`src/rtl/base_split.sv`:
```
// Splits one ow-bit total into a stream of n-lane beats, each lane at most 2**iw-1, lane 0 filled first.
// Optional macro BASE_SPLIT_ZERO_BEAT_EN: a zero total yields one all-zero last beat instead of no beat.
module base_split #(
    parameter int n  = 1,
    parameter int iw = 1,
    parameter int ow = 1
) (
    input  logic              clk,
    input  logic              reset,
    input  logic              i_v,
    output logic              i_r,
    input  logic [0:ow-1]     i_d,
    output logic              o_v,
    input  logic              o_r,
    output logic [0:n*iw-1]   o_d,
    output logic              o_last
);

    localparam int unsigned     LMAX   = (1 << iw) - 1;
    localparam longint unsigned NLMAX  = longint'(n) * longint'(LMAX);
    localparam int              CW_MIN = $clog2(NLMAX + 1);
    localparam int              CW     = (ow > CW_MIN) ? ow : CW_MIN;

    localparam logic [ow-1:0] LMAX_OW  = ow'(LMAX);
    localparam logic [CW-1:0] NLMAX_CW = CW'(NLMAX);

    typedef enum logic {
        IDLE,
        BUSY
    } state_t;

    state_t         state_reg;
    logic [ow-1:0]  rem_reg;
    logic [ow-1:0]  rem_next;
    logic [ow-1:0]  in_total;
    logic [CW-1:0]  rem_cw;
    logic [0:n*iw-1] beat_d;
    logic [ow-1:0]  avail;
    logic [ow-1:0]  lane_w;
    logic           accept;
    logic           beat_xfer;
    logic           load_busy;

    // Positional assignment keeps the MSB-first input as an ordinary number.
    assign in_total = i_d;
    assign rem_cw   = CW'(rem_reg);

    // Greedy fill: each lane takes min(what is left, LMAX); whatever survives is the next remainder.
    always_comb begin
        avail  = rem_reg;
        lane_w = '0;
        beat_d = '0;
        for (int j = 0; j < n; j++) begin
            lane_w = (avail > LMAX_OW) ? LMAX_OW : avail;
            beat_d[j*iw +: iw] = lane_w[iw-1:0];
            avail  = avail - lane_w;
        end
        rem_next = avail;
    end

    assign o_v    = (state_reg == BUSY);
    assign o_last = o_v && (rem_cw <= NLMAX_CW);

    generate
        for (genvar gi = 0; gi < n; gi++) begin : g_lane
            assign o_d[gi*iw +: iw] = o_v ? beat_d[gi*iw +: iw] : '0;
        end
    endgenerate

    assign i_r       = !reset && ((state_reg == IDLE) || (o_v && o_r && o_last));
    assign accept    = i_v && i_r;
    assign beat_xfer = o_v && o_r;

`ifdef BASE_SPLIT_ZERO_BEAT_EN
    assign load_busy = 1'b1;
`else
    // A zero total is swallowed: it is accepted but never reaches BUSY.
    assign load_busy = (in_total != '0);
`endif

    always_ff @(posedge clk) begin
        if (reset) begin
            state_reg <= IDLE;
            rem_reg   <= '0;
        end else begin
            case (state_reg)
                IDLE: begin
                    if (accept) begin
                        rem_reg   <= in_total;
                        state_reg <= load_busy ? BUSY : IDLE;
                    end
                end
                BUSY: begin
                    if (beat_xfer) begin
                        if (accept) begin
                            rem_reg   <= in_total;
                            state_reg <= load_busy ? BUSY : IDLE;
                        end else begin
                            rem_reg   <= rem_next;
                            state_reg <= o_last ? IDLE : BUSY;
                        end
                    end
                end
                default: begin
                    state_reg <= IDLE;
                    rem_reg   <= '0;
                end
            endcase
        end
    end

endmodule

```
`config.mk`:
```
export PLATFORM = ihp-sg13g2
export DESIGN_NAME = base_split
export DESIGN_NICKNAME = d
export VERILOG_FILES = /design/src/rtl/base_split.sv
export SDC_FILE = /design/constraint.sdc
export NUM_CORES = 1
export LEC_CHECK = 0
export BUFFER_PORTS_ARGS = -buffer_cell sg13g2_buf_2
export CORE_AREA = 22 22 85 88
export CTS_CLUSTER_DIAMETER = 30
export DETAILED_ROUTE_END_ITERATION = 12
export DIE_AREA = 0 0 107 110
export GPL_TIMING_DRIVEN = 1
export SLEW_MARGIN = 20
export SYNTH_ARGS = -nofsm -noshare
export SYNTH_HDL_FRONTEND = slang
export SYNTH_SLANG_ARGS = --single-unit
```
`constraint.sdc`:
```
create_clock -name clk -period 0.96 [get_ports clk]
set_input_delay 0.048 -clock clk [delete_from_list [all_inputs] [get_ports clk]]
set_output_delay 0.048 -clock clk [all_outputs]
set_load 0.005 [all_outputs]
```
==> flow_metrics.env, run 1 <==
export IMPL_power_share_combinational_pct=9.4
export IMPL_htreeDepth=1
export IMPL_max_slew_worst_pin_slew_ps=103
export IMPL_fraction_of_metal2_tracks_used_by_global_routing_pct=1.76
export IMPL_finalClockSkew_ps=0.683
export IMPL_post_route_ant_nets=0
export IMPL_synth_yosys_seq_area_share_pct=48.6
export IMPL_grt_first_pass_wirelength_um=849
export IMPL_antenna_cells=0
export IMPL_type_of_element_launching_the_critical_path="flip-flop"
export IMPL_ioPinCount=9
export IMPL_grt_use_metal3_pct=1.91
export IMPL_hold_viol=0
export IMPL_timing_hold_ws_ps=45.8
export IMPL_grt_max_degree=7
export IMPL_ys_top_cells_by_area="sg13g2_dfrbpq_1 49%, sg13g2_a21oi_1 9.0%, sg13g2_nand2b_1 9.0%, sg13g2_nor2_1 7.2%, sg13g2_nor2b_2 6.3%"
export IMPL_yosys_warnings=1
export IMPL_initial_core_utilization_pct=4.98
export IMPL_static_leakage_power_nw=231
export IMPL_internal_w=0.000191
export IMPL_layoutNonFillerInstCount=25
export IMPL_overflow=0
export IMPL_io_buffer_count=8
export IMPL_cellPowerDensity_nw_per_um2=774
export IMPL_maxClockFrequency_ghz=1.49
export IMPL_worst_endpoint_arrival_ps=620
export IMPL_dieArea_um2=11800
export IMPL_yosysUniqueCellTypes=10
export IMPL_cts_hold_buffers=0
export IMPL_cts_tree="done"
export IMPL_setup_violations=0
export IMPL_clkSlewWorstSetupHoldPaths_ps=20
export IMPL_maxSlewHeadroom_pct=95.9
export IMPL_fanout_violations=0
export IMPL_place_inst=22
export IMPL_clock_power_share_pct=38.8
export IMPL_criticalPathCategory="flip-flop to primary output"
export IMPL_first_pass_iters=2
export IMPL_drt_iter0_drc=4
export IMPL_min_path_cells=2
export IMPL_cell_area_synth_um2=201
export IMPL_avgRoutedWirePerCell_um=24.8
export IMPL_worst_endpoint_required_ps=910
export IMPL_final_layout_size_suffix_gt1_share_pct=48.0
export IMPL_core_utilization_of_the_finished_layout_pct=7.45
export IMPL_cts_root_buffer_cell="sg13g2_buf_2"
export IMPL_drc=0
export IMPL_grt_metal4_usage_pct=0
export IMPL_layout_cells_most_common="sg13g2_buf_2"
export IMPL_dieWidth_um=107
export IMPL_power_switching_fraction_pct=17.8
export IMPL_design_core_area_um2=4040
export IMPL_critPathCaptureType="primary output"
export IMPL_sequentialPowerShare_pct=51.8
export IMPL_synth_top_cell_by_area="sg13g2_dfrbpq_1"
export IMPL_cts_inserted_buffers=3
export IMPL_power_net_switching_w=0.0000415
export IMPL_grt_util_all_layers_pct=0.926
export IMPL_final_period_minus_worst_setup_slack_ps=670
export IMPL_tap_cell_count=0
export IMPL_register_bit_total_from_synthesis=2
export IMPL_netlist_instances=14
export IMPL_r2r_cells=3
export IMPL_cts_resized=0
export IMPL_clock_sinks=2
export IMPL_critical_path_peak_fanout=6
export IMPL_slew_viol_final=0
export IMPL_setup_total_negative_slack_ps=0
export IMPL_hold_path_class="input pin to flip-flop"
export IMPL_outcome="complete, no violations"
export IMPL_clock_tree_buffer_depth=2
export IMPL_placement_cell_area_um2=274
export IMPL_finalCritPeriodShare_pct=69.8
export IMPL_top_usage_layer="Metal3"
export IMPL_design_area_um2=301
export IMPL_post_synth_cell_area_avg_um2=14.4
export IMPL_gp_congestion=0.490
export IMPL_area_growth_synth_to_final_pct=49.5
export IMPL_irDropWorstVdd_uv=547
export IMPL_cts_setup_buffers=0
export IMPL_dr_total_vias=114
export IMPL_placementRows=17
export IMPL_rsz_0062_raised_after_global_routing="false"
export IMPL_maxCapViolations=0
export IMPL_route_detailed_vias_per_inst=4.56
export IMPL_first_global_vias=128
export IMPL_initial_antenna_violation_count=0
export IMPL_wirelength_um=620
export IMPL_final_nets=32
export IMPL_insertion_delay_ps=130
export IMPL_dieHeight_um=110
export IMPL_synth_largest_type_area_fraction_pct=48.6
## state kept, by name, summed over array words and instances (netlist names)
name	count
beat_d	1
o_last	1
## cell families after synthesis
logic type / share of synthesized area, %
other cells: 3.60
buf+inv: 3.60
simple gates: 30.6
compound gates: 13.5
flops: 48.6
## power groups by stage
stage | Sequential (W) | Combinational [W] | Clock, W
after floorplan | 0.000121 | 0.00000935 | 0
after global placement | 0.000121 | 0.0000214 | 0
after detailed placement | 0.000121 | 0.0000222 | 0
after CTS | 0.000121 | 0.0000223 | 0.0000938
after global routing | 0.000121 | 0.0000241 | 0.000103
final | 0.000121 | 0.0000220 | 0.0000903
## final timing paths
check / start / endpoint / slack, ps
setup reg to reg: o_last / beat_d / 320
hold reg to reg: beat_d / beat_d / 310
setup / recovery: o_last / i_r / 290
hold / removal: reset / beat_d / 50
## per-stage QoR
stage               power [W]  setup slack, ps
detailed placement   0.000144              323
floorplan            0.000130              381
CTS                  0.000237              285
global route         0.000248              252
global placement     0.000142              349
finish               0.000233              290
## final cells by class
class / instances / area, um^2
clock buffer: 3 / 27.2
fill: 329 / 3740
multi-input combinational: 10 / 88.9
sequential: 2 / 98.0
tie: 2 / 14.5
timing repair buffer: 8 / 72.6
## metal layers
layer	part of all wire, %	vias up	wire, um
Metal4	0	0	0
Metal5	0	-	0
Metal1	-	65	-
Metal2	41	49	252
Metal3	59	0	368
## worst max-delay path, stage by stage (launching register included)
cell and delay, ps:
sg13g2_dfrbpq_1 220, sg13g2_nor2b_2 140, sg13g2_nor2_1 50, sg13g2_buf_2 80
## cell usage after synthesis
| cell | count |
|---|---|
| sg13g2_a21oi_1 | 2 |
| sg13g2_and2_1 | 1 |
| sg13g2_buf_1 | 1 |
| sg13g2_dfrbpq_1 | 2 |
| sg13g2_nand2_1 | 1 |
| sg13g2_nand2b_1 | 2 |
| sg13g2_nor2_1 | 2 |
| sg13g2_nor2b_2 | 1 |
| sg13g2_o21ai_1 | 1 |
| sg13g2_tiehi | 1 |
Power figures use the tool's default switching activity.
==> run 2: changes to the inputs <==
==> constraint.sdc (replaced) <==
create_clock -name clk -period 0.8 [get_ports clk]
set_input_delay 0.04 -clock clk [delete_from_list [all_inputs] [get_ports clk]]
set_output_delay 0.04 -clock clk [all_outputs]
set_load 0.005 [all_outputs]
==> run 2 against run 1 <==
Clock-buffer cell count unchanged. Power increased by 20%. First-iteration DRC count increased by 100%. Non-clock buffer count stayed put. Sequential cell count did not move. Sequential share of layout area unchanged. Setup slack worse by 140 ps. Clock power is 20% higher. Design area unchanged. Clock skew hardly changed. Critical path type unchanged. Largest cell class unchanged. Largest power group unchanged. Highest routed layer unchanged.
==> flow_metrics.env, run 2 (synthesized netlist as in run 1, its figures left out) <==
export IMPL_final_period_minus_worst_setup_slack_ps=651
export IMPL_dieHeight_um=110
export IMPL_outcome="complete, no violations"
export IMPL_cts_tree="done"
export IMPL_io_buffer_count=8
export IMPL_cts_root_buffer_cell="sg13g2_buf_2"
export IMPL_first_pass_iters=2
export IMPL_post_route_worst_setup_slack_ps=149
export IMPL_path_cells="nor2b_2 -> nor2_1 -> buf_2"
export IMPL_static_leakage_power_nw=232
export IMPL_cellPowerDensity_nw_per_um2=929
export IMPL_grt_util_all_layers_pct=0.854
export IMPL_maxCapViolations=0
export IMPL_worst_endpoint_required_ps=760
export IMPL_cts_resized=0
export IMPL_cts_inserted_buffers=3
export IMPL_dieWidth_um=107
export IMPL_clock_sinks=2
export IMPL_critPathCaptureType="primary output"
export IMPL_n_fill_cell=328
export IMPL_criticalPathCategory="flip-flop to primary output"
export IMPL_drt_iter0_drc=8
export IMPL_wirelength_um=605
export IMPL_ioPinCount=9
export IMPL_layout_cells_most_common="sg13g2_buf_2"
export IMPL_metal3RoutedLength_um=358
export IMPL_wl_metal4_um=0
export IMPL_setup_total_negative_slack_ps=0
export IMPL_hold_viol=0
export IMPL_post_route_ant_nets=0
export IMPL_placementRows=17
export IMPL_post_layout_total_power_w=0.000280
export IMPL_cts_hold_buffers=0
export IMPL_finalClockSkew_ps=0.294
export IMPL_slew_viol_final=0
export IMPL_final_layout_size_suffix_gt1_share_pct=48.0
export IMPL_dr_total_vias=114
export IMPL_finalCritPeriodShare_pct=81.4
export IMPL_antenna_cells=0
export IMPL_footprint_of_the_multi_input_gates_um2=88.9
export IMPL_irDropWorstVdd_uv=785
export IMPL_final_nets=32
export IMPL_topRoutingLayerUsed="Metal3"
export IMPL_cpLargestDelayFamily="flip-flops"
export IMPL_initial_core_utilization_pct=4.98
export IMPL_htreeDepth=1
export IMPL_route_detailed_vias_per_inst=4.56
export IMPL_gp_congestion=0.488
export IMPL_detailedPlace_worstSlack_ps=165
export IMPL_insertion_delay_ps=130
export IMPL_tap_cell_count=0
export IMPL_layoutNonFillerInstCount=25
export IMPL_clkSlewWorstSetupHoldPaths_ps=20
export IMPL_overflow=0
export IMPL_grt_max_degree=7
export IMPL_place_inst=22
export IMPL_dieArea_um2=11800
export IMPL_slowest_stage_delay_cp_ps=220
export IMPL_avgRoutedWirePerCell_um=24.2
export IMPL_worst_endpoint_arrival_ps=610
export IMPL_worstPathBufferInverterCount=1
export IMPL_type_of_element_launching_the_critical_path="flip-flop"
export IMPL_critical_path_peak_fanout=6
export IMPL_seq_area_um2=98.0
export IMPL_initial_antenna_violation_count=0
export IMPL_hold_path_class="input pin to flip-flop"
export IMPL_rsz_0062_raised_after_global_routing="false"
export IMPL_design_core_area_um2=4040
export IMPL_drc=0
export IMPL_first_global_vias=120
export IMPL_maxClockFrequency_ghz=1.54
export IMPL_crit_path_top_delay_cell="sg13g2_dfrbpq_1"
export IMPL_metal2_wire_length_um=246
export IMPL_clock_tree_buffer_depth=2
export IMPL_grt_first_pass_wirelength_um=813
export IMPL_area_growth_synth_to_final_pct=49.5
export IMPL_setup_violations=0
export IMPL_max_slew_worst_pin_slew_ps=102
export IMPL_fanout_violations=0
export IMPL_cts_setup_buffers=0
export IMPL_maxSlewHeadroom_pct=95.9
## run 2: cell counts in the layout (fill, tap and decap cells not counted)
No cell type changed its count.
## run 2: layout make-up
cell class	instances	share of cell area, %
Clock buffer	3	9.04
Multi-Input combinational cell	10	29.5
Sequential cell	2	32.5
Tie cell	2	4.82
Timing Repair Buffer	8	24.1
## run 2: metrics by stage
step	hold slack, ps	cell area, um^2	util, %
2_1_floorplan	92.7	209	-
3_3_place_gp	175	274	6.78
3_5_place_dp	176	274	6.78
4_1_cts	36.3	301	7.45
5_1_grt	42.2	301	7.45
6_report	39.0	301	7.45
## run 2: path summary, 6_finish.rpt
kind	start	to	slack, ps	cells after the start
max	o_last	i_r	150	3
min	reset	beat_d	40	2
max reg2reg	o_last	beat_d	160	3
min reg2reg	beat_d	beat_d	310	2
## run 2: power by group
part | total, W | internal (W) | switching, W
combinational | 0.0000264 | 0.0000152 | 0.0000113
sequential | 0.000145 | 0.000142 | 0.00000307
clock | 0.000108 | 0.0000726 | 0.0000355
## run 2: metal layers
layer	vias up	GRT usage, %
Metal4	0	0
Metal5	-	0
Metal1	65	-
Metal2	49	1.63
Metal3	0	1.75
